===== src/rtl/redirect_pkg.sv =====
// Shared definitions for the ID-stage redirect/stall unit.
// GPR address width, the hardwired zero register, and mult/div FSM states.
package redirect_pkg;

  localparam int GPR_ADDR_W = 5;

  localparam logic [GPR_ADDR_W-1:0] ZERO_REG = '0;

  typedef enum logic {
    MD_IDLE,
    MD_BUSY
  } md_state_t;

endpackage


===== src/rtl/redirect_port_sel.sv =====
// One read port: priority match across producer stages, youngest first.
// Returns the forwarded operand and whether the winning producer is not ready.
module redirect_port_sel
  import redirect_pkg::*;
#(
  parameter int DATA_W = 32,
  parameter int NSTAGE = 3
) (
  input  logic                         rd_en,
  input  logic [GPR_ADDR_W-1:0]        rd_addr,
  input  logic [DATA_W-1:0]            rf_data,
  input  logic [NSTAGE-1:0]            st_wen,
  input  logic [NSTAGE*GPR_ADDR_W-1:0] st_rw,
  input  logic [NSTAGE-1:0]            st_rdy,
  input  logic [NSTAGE*DATA_W-1:0]     st_data,
  output logic [DATA_W-1:0]            fwd_data,
  output logic                         not_ready
);

  logic found;

  // First matching stage wins; later (older) stages cannot override it.
  always_comb begin
    fwd_data  = rf_data;
    not_ready = 1'b0;
    found     = 1'b0;
    for (int s = 0; s < NSTAGE; s++) begin
      if (!found && rd_en && st_wen[s] &&
          (rd_addr != ZERO_REG) &&
          (st_rw[s*GPR_ADDR_W +: GPR_ADDR_W] == rd_addr)) begin
        found     = 1'b1;
        fwd_data  = st_data[s*DATA_W +: DATA_W];
        not_ready = ~st_rdy[s];
      end
    end
  end

endmodule


===== src/rtl/redirect_stall_unit.sv =====
// ID-stage operand forwarding, load-use interlock and mult/div scoreboard.
// Also counts stalled cycles with a saturating counter.
module redirect_stall_unit
  import redirect_pkg::*;
#(
  parameter int DATA_W = 32,
  parameter int NREAD  = 2,
  parameter int NSTAGE = 3,
  parameter int MD_LAT = 32,
  parameter int CNT_W  = 32
) (
  input  logic                         clk,
  input  logic                         rst,
  input  logic [NREAD-1:0]             rd_en,
  input  logic [NREAD*GPR_ADDR_W-1:0]  rd_addr,
  input  logic [NREAD*DATA_W-1:0]      rf_data,
  input  logic [NSTAGE-1:0]            st_wen,
  input  logic [NSTAGE*GPR_ADDR_W-1:0] st_rw,
  input  logic [NSTAGE-1:0]            st_rdy,
  input  logic [NSTAGE*DATA_W-1:0]     st_data,
  input  logic                         id_hilo_rd,
  input  logic                         id_md_issue,
  input  logic                         md_start,
  input  logic                         md_cancel,
  output logic [NREAD*DATA_W-1:0]      fwd_data,
  output logic                         stall,
  output logic                         md_busy,
  output logic                         md_done,
  output logic [CNT_W-1:0]             stall_cnt
);

  localparam int MCW = $clog2(MD_LAT + 1);

  if (NREAD < 1 || NSTAGE < 1 || MD_LAT < 1) begin : g_bad_param
    $fatal(1, "redirect_stall_unit: NREAD, NSTAGE, MD_LAT must be >= 1");
  end

  logic [NREAD-1:0] port_nr;
  logic             gpr_hazard;

  for (genvar p = 0; p < NREAD; p++) begin : g_port
    redirect_port_sel #(
      .DATA_W (DATA_W),
      .NSTAGE (NSTAGE)
    ) u_sel (
      .rd_en     (rd_en[p]),
      .rd_addr   (rd_addr[p*GPR_ADDR_W +: GPR_ADDR_W]),
      .rf_data   (rf_data[p*DATA_W +: DATA_W]),
      .st_wen    (st_wen),
      .st_rw     (st_rw),
      .st_rdy    (st_rdy),
      .st_data   (st_data),
      .fwd_data  (fwd_data[p*DATA_W +: DATA_W]),
      .not_ready (port_nr[p])
    );
  end

  assign gpr_hazard = |port_nr;

  md_state_t      md_state, md_state_nx;
  logic [MCW-1:0] md_cnt, md_cnt_nx;

  // Mult/div state and remaining-cycle counter.
  always_ff @(posedge clk) begin
    if (rst) begin
      md_state <= MD_IDLE;
      md_cnt   <= '0;
    end else begin
      md_state <= md_state_nx;
      md_cnt   <= md_cnt_nx;
    end
  end

  // Cancel beats completion and start; a start while busy is dropped.
  always_comb begin
    md_state_nx = md_state;
    md_cnt_nx   = md_cnt;
    md_done     = 1'b0;
    if (md_cancel) begin
      md_state_nx = MD_IDLE;
      md_cnt_nx   = '0;
    end else begin
      unique case (md_state)
        MD_IDLE: begin
          if (md_start) begin
            md_state_nx = MD_BUSY;
            md_cnt_nx   = MCW'(MD_LAT - 1);
          end
        end
        MD_BUSY: begin
          if (md_cnt == '0) begin
            md_state_nx = MD_IDLE;
            md_done     = ~rst;
          end else begin
            md_cnt_nx = md_cnt - 1'b1;
          end
        end
        default: begin
          md_state_nx = MD_IDLE;
          md_cnt_nx   = '0;
        end
      endcase
    end
  end

  assign md_busy = (md_state == MD_BUSY);

  assign stall = gpr_hazard |
                 (md_busy & (id_hilo_rd | id_md_issue));

  // Saturating count of stalled cycles.
  always_ff @(posedge clk) begin
    if (rst) begin
      stall_cnt <= '0;
    end else if (stall && !(&stall_cnt)) begin
      stall_cnt <= stall_cnt + CNT_W'(1);
    end
  end

endmodule


===== config.mk =====
export PLATFORM = ihp-sg13g2
export DESIGN_NAME = redirect_stall_unit
export DESIGN_NICKNAME = d
export VERILOG_FILES = /design/src/rtl/redirect_pkg.sv /design/src/rtl/redirect_port_sel.sv /design/src/rtl/redirect_stall_unit.sv
export SDC_FILE = /design/constraint.sdc
export NUM_CORES = 1
export LEC_CHECK = 0
export ABC_CLOCK_PERIOD_IN_PS = 2540
export BUFFER_PORTS_ARGS = -buffer_cell sg13g2_buf_2
export CAP_MARGIN = 20
export CELL_PAD_IN_SITES_DETAIL_PLACEMENT = 1
export CELL_PAD_IN_SITES_GLOBAL_PLACEMENT = 1
export CORE_MARGIN = 20
export CORE_UTILIZATION = 25
export CTS_CLUSTER_DIAMETER = 40
export DETAILED_ROUTE_END_ITERATION = 8
export GPL_TIMING_DRIVEN = 1
export PLACE_DENSITY_LB_ADDON = 0.12
export SKIP_CTS_REPAIR_TIMING = 1
export SYNTH_ARGS = -nofsm -noshare
export SYNTH_HDL_FRONTEND = slang
export SYNTH_SLANG_ARGS = --single-unit

===== constraint.sdc =====
create_clock -name clk -period 2.54 [get_ports clk]
set_input_delay 0.762 -clock clk [delete_from_list [all_inputs] [get_ports clk]]
set_output_delay 0.762 -clock clk [all_outputs]
set_load 0.005 [all_outputs]

After elaboration in Yosys (flattened, before gate mapping)
Cells that the tools add are included.
{"block": "classes", "add_sub_neg": 2, "n_eq_ne": 8, "n_mux": 25, "n_bitwise": 8, "reduce_logical": 35}
{"operator": "$mux 32", "n": 6}
{"operator": "$add 32x1->32 const B", "n": 1}
{"operator": "$reduce_and 32->1", "n": 1}
{"operator": "$eq 5x5->1", "n": 6}
{"operator": "$logic_and 1x1->1", "n": 23}
{"operator": "$mux 1", "n": 15}
{"operator": "$mux 6", "n": 2}
{"operator": "$pmux 6 s2", "n": 1}
{"operator": "$reduce_bool 5->1", "n": 2}
{"operator": "$logic_not 6->1", "n": 1}
{"operator": "$sub 6x1->6 const B", "n": 1}
{"operator": "$logic_not 1->1", "n": 5}
{"operator": "$not 1->1", "n": 5}
{"operator": "$ne 2x2->1 const B", "n": 2}
{"operator": "$reduce_or 2->1", "n": 2}
{"operator": "$or 1x1->1", "n": 2}
{"operator": "$pmux 1 s2", "n": 1}
{"operator": "$reduce_and 2->1", "n": 1}
{"operator": "$and 1x1->1", "n": 1}
{"block": "word_totals", "register_bits": 39, "input_bits": 199, "out_inout_bits": 99, "word_cells": 81}

Longest topological paths before layout
Gate-level depths: netlist of the first run.
{"block": "logic_depth", "depth_word": 19, "mapped_depth": 12, "mapped_depth_nobuf": 9}

Hierarchy
From an unflattened synthesis of the first run, not the netlist that was laid out.
{"block": "unflattened", "hier_cells": 810, "hier_area_um2": 9935.0}
{"mod": "redirect_port_sel", "n_inst": 2, "cells_per_inst": 279, "area_per_inst_um2": 2965.3, "seq_area_each_um2": 0.0}
{"mod": "redirect_stall_unit", "n_inst": 1, "cells_per_inst": 252, "area_per_inst_um2": 4004.3, "seq_area_each_um2": 1910.6}

Worst setup path after synthesis of the first run
No wires, ideal clock.
{"block": "synth_path", "path_type": "input to output", "startpoint": "input st_rw[2]", "endpoint": "output fwd_data[10]", "arrival_time_ns": 1.801, "t_required_ns": 1.778, "slack_ns": -0.023, "path_stages": 8, "cell_sequence": "xor2_1 nor2_1 and4_1 or3_1 buf_4 buf_1 mux2_1 mux2_1"}
{"block": "synth_via", "elab_chain_len": 15}
{"item": "start: declaration", "line": "redirect_stall_unit.sv:18", "source": "input logic [NSTAGE*GPR_ADDR_W-1:0] st_rw,"}
{"item": "$eq 5x5->1 (*)", "line": "redirect_port_sel.sv:30", "source": "(st_rw[s*GPR_ADDR_W +: GPR_ADDR_W] == rd_addr)) begin"}
{"item": "$logic_and 1x1->1 (*)", "line": "redirect_port_sel.sv:29", "source": "(rd_addr != ZERO_REG) &&"}
{"item": "$mux 1", "line": "redirect_port_sel.sv:28", "source": "if (!found && rd_en && st_wen[s] &&"}
{"item": "$logic_not 1->1", "line": "redirect_port_sel.sv:28"}
{"item": "$logic_and 1x1->1 (3 in a row)", "line": "redirect_port_sel.sv:28"}
{"item": "$logic_and 1x1->1", "line": "redirect_port_sel.sv:29"}
{"item": "$mux 1", "line": "redirect_port_sel.sv:28"}
{"item": "$logic_not 1->1", "line": "redirect_port_sel.sv:28"}
{"item": "$logic_and 1x1->1 (3 in a row)", "line": "redirect_port_sel.sv:28"}
{"item": "$logic_and 1x1->1", "line": "redirect_port_sel.sv:29"}
{"item": "$mux 32 (*)", "line": "redirect_port_sel.sv:28"}
{"item": "end: declaration", "line": "redirect_stall_unit.sv:25", "source": "output logic [NREAD*DATA_W-1:0] fwd_data,"}
Every way passes the cells marked *; elsewhere a longest branch is shown, timed or not.

Worst setup path after layout of the first run
{"block": "layout_path", "startpoint": "input rd_addr[1]", "endpoint": "output fwd_data[25]"}
{"block": "layout_via", "elab_chain_len": 16}
{"item": "start: declaration", "line": "redirect_stall_unit.sv:15", "source": "input logic [NREAD*GPR_ADDR_W-1:0] rd_addr,"}
{"item": "$reduce_bool 5->1", "line": "redirect_port_sel.sv:29"}
{"item": "$logic_and 1x1->1", "line": "redirect_port_sel.sv:28"}
{"item": "$logic_and 1x1->1", "line": "redirect_port_sel.sv:29"}
{"item": "$mux 1", "line": "redirect_port_sel.sv:28"}
{"item": "$logic_not 1->1", "line": "redirect_port_sel.sv:28"}
{"item": "$logic_and 1x1->1 (3 in a row)", "line": "redirect_port_sel.sv:28"}
{"item": "$logic_and 1x1->1", "line": "redirect_port_sel.sv:29"}
{"item": "$mux 1", "line": "redirect_port_sel.sv:28"}
{"item": "$logic_not 1->1", "line": "redirect_port_sel.sv:28"}
{"item": "$logic_and 1x1->1 (3 in a row)", "line": "redirect_port_sel.sv:28"}
{"item": "$logic_and 1x1->1", "line": "redirect_port_sel.sv:29"}
{"item": "$mux 32 (*)", "line": "redirect_port_sel.sv:28"}
Marked as above.

==> results of run 1 <==
-- metal layers --
metal   vias to the layer above  part of all wire, %
Metal5                        -                    0
Metal1                     2742                    -
Metal3                       61                   44
Metal4                        0                  1.5
Metal2                     2595                   55
-- cells in the mapped netlist, drive strengths merged --
cell type	count	area, um2
mux2	209	3790
buf	42	410
dfrbpq	39	1910
nor2	33	243
xor2	24	348
a21oi	23	225
nand2	19	138
nor2b	16	145
o21ai	16	145
nand3	15	136
nor3	13	132
nand4	11	120
or3	11	140
and3	10	127
nor4	10	152
and4	8	116
and2	7	63.5
inv	7	43.5
xnor2	6	87.1
nand2b	5	45.4
nand3b	5	63.5
or4	3	43.5
a221oi	1	14.5
or2	1	9.07
tiehi	1	7.26
-- critical path, cell delays in order --
cell and delay, ns:
buf_16 0.06, buf_1 0.07, xor2_1 0.11, nor4_2 0.14
nand3_1 0.14, or4_1 0.29, buf_8 0.13, buf_1 0.08
mux2_1 0.16, buf_2 0.10
-- cell type report --
class | count | area (um2)
multi-input cells | 446 | 6320
flip-flops and latches | 39 | 1910
clock buffers | 9 | 212
inverters | 7 | 43.5
repair buffers | 394 | 4660
tie cells | 39 | 283
clock inverters | 1 | 5.44
fillers | 2426 | 20300
-- power by group --
part	switching [mW]	internal, mW
logic	0.185	0.276
clock network	0.174	0.261
registers	0.00357	0.840
total	0.362	1.38
-- metrics by stage --
step	TNS (ns)	instance area (um2)	hold slack, ns	worst slack (ns)
after floorplan	-1.16	8940	0.251	-0.0233
after global placement	-16.09	12200	0.263	-0.264
after detailed placement	-17.79	12200	0.274	-0.295
after CTS	-15.78	12400	0.281	-0.296
after global routing	-18.69	13400	0.303	-0.328
final	-13.68	13400	0.277	-0.271
-- cell families after synthesis --
| logic type | synth area share, % |
|---|---|
| simple gates | 19.3 |
| mux | 43.8 |
| compound gates | 4.44 |
| xor+xnor | 5.03 |
| flops | 22.1 |
| buf+inv | 5.24 |
| other cells | 0.0838 |
-- sequential cells by signal, indices dropped and copies added, names as in the netlist --
| name | cells |
|---|---|
| md_busy | 1 |
| stall_cnt | 32 |
| md_cnt | 6 |
-- path summary, 6_finish.rpt --
kind,from,endpoint,depth (start not counted)
setup / recovery,rd_addr[1],fwd_data[25],10
hold / removal,md_cnt[5]$_SDFFE_PP0P_,md_cnt[5]$_SDFFE_PP0P_,2
setup reg to reg,stall_cnt[1]$_SDFFE_PP0P_,stall_cnt[24]$_SDFFE_PP0P_,7
hold reg to reg,md_cnt[5]$_SDFFE_PP0P_,md_cnt[5]$_SDFFE_PP0P_,2
==> impl_results.md, run 1 <==
- Final setup vio count: 65
- Number of diodes: 0
- Routed vias/inst: 5.77
- Fraction of layout cells with a size suffix above 1: 40.0%
- Dpl cells: 912
- Measured slew at the worst slew-check pin: 0.289 ns
- WL final: 33.9 mm
- Total GRT Usage: 8.46%
- I/O pins: 298
- Worst Hold Class: flip-flop to flip-flop
- Pleak: 1280 nW
- GR Util Metal3: 13.4%
- Critical Path End Type: output port
- DPL Wire Length: 29.2 mm
- Peak fanout along the critical path: 7
- Metal3 routed WL: 14.8 mm
- Core Region: 33700 um2
- Avg Cell Area, Syn: 16.2 um2
- Violated checks: setup timing
- DRT antenna net count: 0
- Skew final: 0.00529 ns
- Final core occ: 39.9%
- Tap cells: 0
- Post-route DRC violation count: 0
- RD Place Congestion: 0.629
- Max-slew headroom: 88.5%
- Wire length on Metal2: 18.6 mm
- TritonCTS Sinks: 39
- RSZ-0062 raised after global routing: true
- GR Util Metal4: 0.172%
- Die width: 226 um
- Via count: 5398
- Non-Filler Instances: 935
- Status: complete, but fails checks
- Overall die area: 51100 um2
- Worst-Skew Late Latency: 0.17 ns
- Post-synthesis sequential area ratio: 22.1%
- Req. time, crit path: 1.78 ns
- Total CTS buffers: 9
- First-pass GRT wire length: 48.2 mm
- FP Rows: 48
- Most frequent cells in the layout: buf_2 (296), mux2_1 (209), buf_1 (46)
- CTS root buf: buf_8
- Initial antenna violation count: 0
- Final setup margin: -0.271 ns
- Grt total ovfl: 0
- CTS tree: built
- Yosys reg bits: 39
- Max IR drop VDD: 4.54 mV
- Max Cap Viol: 0
- DR WL Metal4: 512 um
- Mapped cell area: 8660 um2
- DRT Pass-1 Iters: 4
- Setup Crit Path Kind: primary input to output port
- Number of global-route vias before repair: 6052
- Worst setup SP type: primary input
- PortBufs: 297
- Area Overhead vs Synth: 55.2%
- Drt first-iter violations: 231
- Routed WL per cell: 36.3 um
- Crit path DAT: 2.05 ns
- Most common cell after layout, fill and taps aside: buf_2
- H-tree lvl count: 3
- Yosys warns: 1
- Final min period: 2.81 ns
- Reg2reg setup slack: 0.82 ns
- Max-fanout violation count: 0
- Final Max Slew Viols: 0
- PwrDens: 130 nW/um2
- Metal2 usage: 21.2%
- Die H: 226 um
- Max Fclk: 356 MHz
- Most used routing layer: Metal2
- Largest net degree at the start of global routing: 9
- Yosys cell types: 33
- Tcrit/Tclk final: 111%
- Max Root-Sink Buffers: 2
- Mapped Cells: 535
- Post-layout net count: 1135
- Final Power: 1.74 mW
- Clock slew at reported path FFs: 0.03 ns
- Hold Vio Cnt, Final: 0
- Starting Density: 25.7%
Note: power is estimated with default switching activity, not from simulation.
==> inputs of run 2 (changes only) <==
CORE_UTILIZATION = 33   (was 25)
CTS_BUF_LIST = sg13g2_buf_8 sg13g2_buf_16   (was not set)
==> impl_results.md, run 2 (synthesis results as in run 1) <==
- Status: complete, but fails checks (unchanged)
- Violated checks: setup timing (unchanged)
- Crit path max-delay family: buffers and inverters (was simple AND/OR/NAND/NOR gates)
- Metal3 routed WL: 13.7 mm (was 14.8 mm)
- TritonCTS Sinks: 39 (unchanged)
- Via count: 5487 (was 5398)
- Worst path most repeated cell: mux2_1 (was buf_1)
- Max FFs per register: 32 (unchanged)
- Worst slack, placed: -0.254 ns (was -0.295 ns)
- I/O pins: 298 (unchanged)
- Skew final: 0.00284 ns (was 0.00529 ns)
- Crit path cell chain: buf_16 -> xnor2_1 -> and3_1 -> nand4_1 -> buf_8 -> buf_16 -> buf_1 -> mux2_1 -> mux2_1 -> mux2_1 -> buf_2 (was buf_16 -> buf_1 -> xor2_1 -> nor4_2 -> nand3_1 -> or4_1 -> buf_8 -> buf_1 -> mux2_1 -> buf_2)
- Peak fanout along the critical path: 7 (unchanged)
- Overall die area: 40800 um2 (was 51100 um2)
- Hold WS: 0.281 ns (was 0.277 ns)
- DPL Wire Length: 29.3 mm (was 29.2 mm)
- Worst setup SP type: primary input (unchanged)
- Non-Filler Instances: 937 (was 935)
- Total GRT Usage: 10.5% (was 8.46%)
- CTS root buf: buf_8 (unchanged)
- H-tree lvl count: 3 (unchanged)
- Routed WL per cell: 36.4 um (was 36.3 um)
- Measured slew at the worst slew-check pin: 0.323 ns (was 0.289 ns)
- FP Rows: 42 (was 48)
- Pleak: 774 nW (was 1280 nW)
- Number of diodes: 0 (unchanged)
- Core Region: 25700 um2 (was 33700 um2)
- Die width: 202 um (was 226 um)
- Fillers: 1783 (was 2426)
- Worst Hold Class: flip-flop to flip-flop (unchanged)
- Most frequent cells in the layout: buf_2 (290), mux2_1 (209), buf_1 (52) (was buf_2 (296), mux2_1 (209), buf_1 (46))
- Hold Vio Cnt, Final: 0 (unchanged)
- Max Cap Viol: 0 (unchanged)
- CTS tree: built (unchanged)
- Max Fclk: 364 MHz (was 356 MHz)
- Post-layout net count: 1137 (was 1135)
- Dpl cells: 907 (was 912)
- Most common cell after layout, fill and taps aside: buf_2 (unchanged)
- Biggest register: stall_cnt (unchanged)
- Largest net degree at the start of global routing: 9 (unchanged)
- Crit path DAT: 1.99 ns (was 2.05 ns)
- Fraction of layout cells with a size suffix above 1: 39.3% (was 40.0%)
- Final min period: 2.75 ns (was 2.81 ns)
- RSZ-0062 raised after global routing: true (unchanged)
- Bufs and invs on worst path: 5 (unchanged)
- Number of global-route vias before repair: 5842 (was 6052)
- Max-fanout violation count: 0 (unchanged)
- PwrDens: 127 nW/um2 (was 130 nW/um2)
- Placed cell areas: 12200 um2 (about the same)
- Tcrit/Tclk final: 108% (was 111%)
- Die H: 202 um (was 226 um)
- DRT Pass-1 Iters: 4 (unchanged)
- Post-route DRC violation count: 0 (unchanged)
- Post-Layout Inst Area: 13700 um2 (was 13400 um2)
- Max-slew headroom: 87.1% (was 88.5%)
- Max Root-Sink Buffers: 2 (unchanged)
- Total CTS buffers: 9 (unchanged)
- Critical Path End Type: output port (unchanged)
- Max IR drop VDD: 2.17 mV (was 4.54 mV)
- RD Place Congestion: 0.678 (was 0.629)
- CP max-delay cell: nand4_1 (was or4_1)
- PortBufs: 297 (unchanged)
- Clock slew at reported path FFs: 0.03 ns (about the same)
- Wire length on Metal2: 19.0 mm (was 18.6 mm)
- WL final: 34.1 mm (was 33.9 mm)
- Final Max Slew Viols: 0 (unchanged)
- Sequential Area: 1910 um2 (unchanged)
- Starting Density: 33.7% (was 25.7%)
- Setup Crit Path Kind: primary input to output port (unchanged)
- Req. time, crit path: 1.78 ns (about the same)
- Final TNS setup: -10.95 ns (was -13.68 ns)
- Multi-input gate area: 6310 um2 (was 6320 um2)
- Final core occ: 53.2% (was 39.9%)
- Worst-Skew Late Latency: 0.18 ns (was 0.17 ns)
- Final setup margin: -0.210 ns (was -0.271 ns)
- First-pass GRT wire length: 47.9 mm (was 48.2 mm)
- DRT antenna net count: 0 (unchanged)
- Initial antenna violation count: 0 (unchanged)
- Final setup vio count: 65 (unchanged)
- Tap cells: 0 (unchanged)
- Area Overhead vs Synth: 57.8% (was 55.2%)
- Drt first-iter violations: 244 (was 231)
- Final Power: 1.74 mW (about the same)
- Grt total ovfl: 0 (unchanged)
- DR WL Metal4: 1.44 mm (was 512 um)
- Routed vias/inst: 5.86 (was 5.77)
- Critical path's largest stage delay: 0.15 ns (was 0.29 ns)
run 2: changes by cell type in the layout (fill, tap and decap cells not counted), sizes merged:
| cell | before | now |
|---|---|---|
| buf | 403 | 405 |
run 2: report_power, final:
| part | switching, mW | internal, mW | total, mW |
|---|---|---|---|
| registers | 0.00373 | 0.840 | 0.843 |
| clock network | 0.167 | 0.261 | 0.429 |
| logic | 0.188 | 0.278 | 0.466 |
| total | 0.359 | 1.38 | 1.74 |
run 2: per-layer routing:
layer / up-vias / global-route usage (%) / part of all wire, %
Metal4: 0 / 0.570 / 4.2
Metal2: 2612 / 27.8 / 56
Metal1: 2747 / - / -
Metal5: - / 0 / 0
Metal3: 128 / 15.3 / 40
run 2: tightest hold or removal path: stages, from the launching register on:
cell	delay (ns)
dfrbpq_1	0.18
nand2_1	0.04
nor3_1	0.03
run 2: area by class of cell:
class                   instances  share of cell area (%)
flip-flops and latches         39                    14.0
inverters                       7                   0.319
tie cells                      39                    2.07
clock buffers                   9                    1.55
clock inverters                 1                  0.0399
repair buffers                396                    35.8
multi-input cells             446                    46.2
run 2: path summary, 6_finish.rpt:
check,start,end,slack [ns],cells past startpoint
setup / recovery,rd_addr[0],fwd_data[23],-0.21,11
hold / removal,md_cnt[5]$_SDFFE_PP0P_,md_cnt[5]$_SDFFE_PP0P_,0.28,2
setup reg to reg,stall_cnt[2]$_SDFFE_PP0P_,stall_cnt[28]$_SDFFE_PP0P_,0.82,8
hold reg to reg,md_cnt[5]$_SDFFE_PP0P_,md_cnt[5]$_SDFFE_PP0P_,0.28,2
==> inputs of run 3 (changes only) <==
BUFFER_PORTS_ARGS = not set   (was -buffer_cell sg13g2_buf_2)
CORE_UTILIZATION = 44   (was 33)
CTS_CLUSTER_DIAMETER = not set   (was 40)
DONT_BUFFER_PORTS = 1   (was not set)
RECOVER_POWER = 100   (was not set)
==> impl_results.md, run 3 (synthesis results as in run 1) <==
- Total CTS buffers: 9 (unchanged)
- CTS root buf: buf_8 (unchanged)
- Hold path startpoint: md_cnt[5]$_SDFFE_PP0P_ (unchanged)
- Number of diodes: 0 (unchanged)
- Biggest register: stall_cnt (unchanged)
- Routed WL per cell: 43.6 um (was 36.4 um)
- DRT antenna net count: 0 (unchanged)
- Fraction of layout cells with a size suffix above 1: 11.6% (was 39.3%)
- Final setup vio count: 57 (was 65)
- GR Util Metal3: 16.3% (was 15.3%)
- Final min period: 2.59 ns (was 2.75 ns)
- Max Cap Viol: 0 (unchanged)
- Starting Density: 45.6% (was 33.7%)
- Measured slew at the worst slew-check pin: 0.316 ns (was 0.323 ns)
- DPL Wire Length: 22.7 mm (was 29.3 mm)
- Tap cells: 0 (unchanged)
- Hold Vio Cnt, Final: 0 (unchanged)
- Via count: 4162 (was 5487)
- Worst R2R End: stall_cnt[28]$_SDFFE_PP0P_ (unchanged)
- Non-Filler Instances: 605 (was 937)
- I/O pins: 298 (unchanged)
- Reg2reg setup slack: 0.75 ns (was 0.82 ns)
- Number of global-route vias before repair: 4334 (was 5842)
- Core Region: 19000 um2 (was 25700 um2)
- Peak fanout along the critical path: 8 (was 7)
- DRT Pass-1 Iters: 4 (unchanged)
- Skew final: 0.00221 ns (was 0.00284 ns)
- Dpl cells: 588 (was 907)
- Worst-Skew Late Latency: 0.17 ns (was 0.18 ns)
- Max-slew headroom: 87.4% (was 87.1%)
- Max IR drop VDD: 6.75 mV (was 2.17 mV)
- R2R cell count: 8 (unchanged)
- Worst setup SP type: primary input (unchanged)
- Placed cell areas: 9280 um2 (was 12200 um2)
- Violated checks: setup timing (unchanged)
- GR Util Metal4: 0.247% (was 0.570%)
- Metal2 usage: 25.7% (was 27.8%)
- Post-Layout Inst Area: 10100 um2 (was 13700 um2)
- Overall die area: 32500 um2 (was 40800 um2)
- PwrDens: 149 nW/um2 (was 127 nW/um2)
- Crit path DAT: 1.83 ns (was 1.99 ns)
- Final Max Slew Viols: 0 (unchanged)
- Max Root-Sink Buffers: 2 (unchanged)
- Most used routing layer: Metal2 (unchanged)
- Initial antenna violation count: 0 (unchanged)
- Clock slew at reported path FFs: 0.03 ns (about the same)
- Post-layout net count: 805 (was 1137)
- Drt first-iter violations: 209 (was 244)
- Max FFs per register: 32 (unchanged)
- Grt total ovfl: 0 (unchanged)
- Fillers: 1248 (was 1783)
- Hold path cells: 2 (unchanged)
- RSZ-0062 raised after global routing: true (unchanged)
- PortBufs: 0 (was 297)
- Status: complete, but fails checks (unchanged)
- First-pass GRT wire length: 37.0 mm (was 47.9 mm)
- Most common cell after layout, fill and taps aside: mux2_1 (was buf_2)
- Tcrit/Tclk final: 102% (was 108%)
- CTS tree: built (unchanged)
- Routed vias/inst: 6.88 (was 5.86)
- Worst Hold Class: flip-flop to flip-flop (unchanged)
- RD Place Congestion: 0.699 (was 0.678)
- Max Fclk: 386 MHz (was 364 MHz)
- Die width: 180 um (was 202 um)
- Critical Path End Type: output port (unchanged)
- Total GRT Usage: 10.3% (was 10.5%)
- Req. time, crit path: 1.78 ns (about the same)
- Pleak: 570 nW (was 774 nW)
- H-tree lvl count: 3 (unchanged)
- Final TNS setup: -1.13 ns (was -10.95 ns)
- Crit. Startpoint: st_rw[4] (was rd_addr[0])
- Area Overhead vs Synth: 16.7% (was 57.8%)
- Max-fanout violation count: 0 (unchanged)
- Reg2Reg Launch Point: stall_cnt[0]$_SDFFE_PP0P_ (was stall_cnt[2]$_SDFFE_PP0P_)
- Post-route DRC violation count: 0 (unchanged)
- WL final: 26.4 mm (was 34.1 mm)
- TritonCTS Sinks: 39 (unchanged)
- Final Power: 1.51 mW (was 1.74 mW)
- Setup Crit Path Kind: primary input to output port (unchanged)
- Final setup margin: -0.0489 ns (was -0.210 ns)
- Worst slack, placed: -0.115 ns (was -0.254 ns)
- FP Rows: 36 (was 42)
- Die H: 180 um (was 202 um)
- Most frequent cells in the layout: mux2_1 (201), dfrbpq_1 (39), tiehi (39) (was buf_2 (290), mux2_1 (209), buf_1 (52))
- Hold EP: md_cnt[5]$_SDFFE_PP0P_ (unchanged)
- Largest net degree at the start of global routing: 50 (was 9)
## run 3: cell type report
cell class              count  area [um2]  area share (%)
tie cells                  39         283            2.80
flip-flops and latches     39        1910            18.9
multi-input cells         446        6300            62.4
clock buffers               9         212            2.10
inverters                   7        43.5           0.431
clock inverters             1        5.44          0.0539
repair buffers             64        1340            13.3
## run 3: worst max-delay path by stage
stage | end | slack, ns | cells after the start
6_report | fwd_data[62] | -0.05 | 8
5_1_grt | fwd_data[62] | -0.11 | 8
4_1_cts | fwd_data[62] | -0.12 | 8
3_5_place_dp | fwd_data[62] | -0.12 | 8
3_3_place_gp | fwd_data[54] | -0.04 | 8
2_1_floorplan | fwd_data[10] | -0.02 | 8
## run 3: routing by layer
layer / vias up / share of wire, % / routed length, um
Metal5: - / 0 / 0
Metal4: 0 / 2.7 / 713
Metal3: 77 / 43 / 11400
Metal2: 2002 / 54 / 14300
Metal1: 2083 / - / -
## run 3: worst max-delay path, stage by stage
cell and delay [ns]:
xnor2_1 0.10, and3_1 0.14, nand4_1 0.15, buf_8 0.15
buf_4 0.11, mux2_1 0.14, mux2_1 0.13, mux2_1 0.14
## run 3: per-stage QoR
step	utilization (%)	hold slack [ns]
floorplan	-	0.251
CTS	50.0	0.293
global route	53.2	0.319
finish	53.2	0.285
global placement	48.8	0.259
detailed placement	48.8	0.286
## run 3: power by group
group | internal [mW] | switching [mW]
Sequential | 0.840 | 0.00389
Combinational | 0.136 | 0.105
Clock | 0.261 | 0.162
Total | 1.24 | 0.271
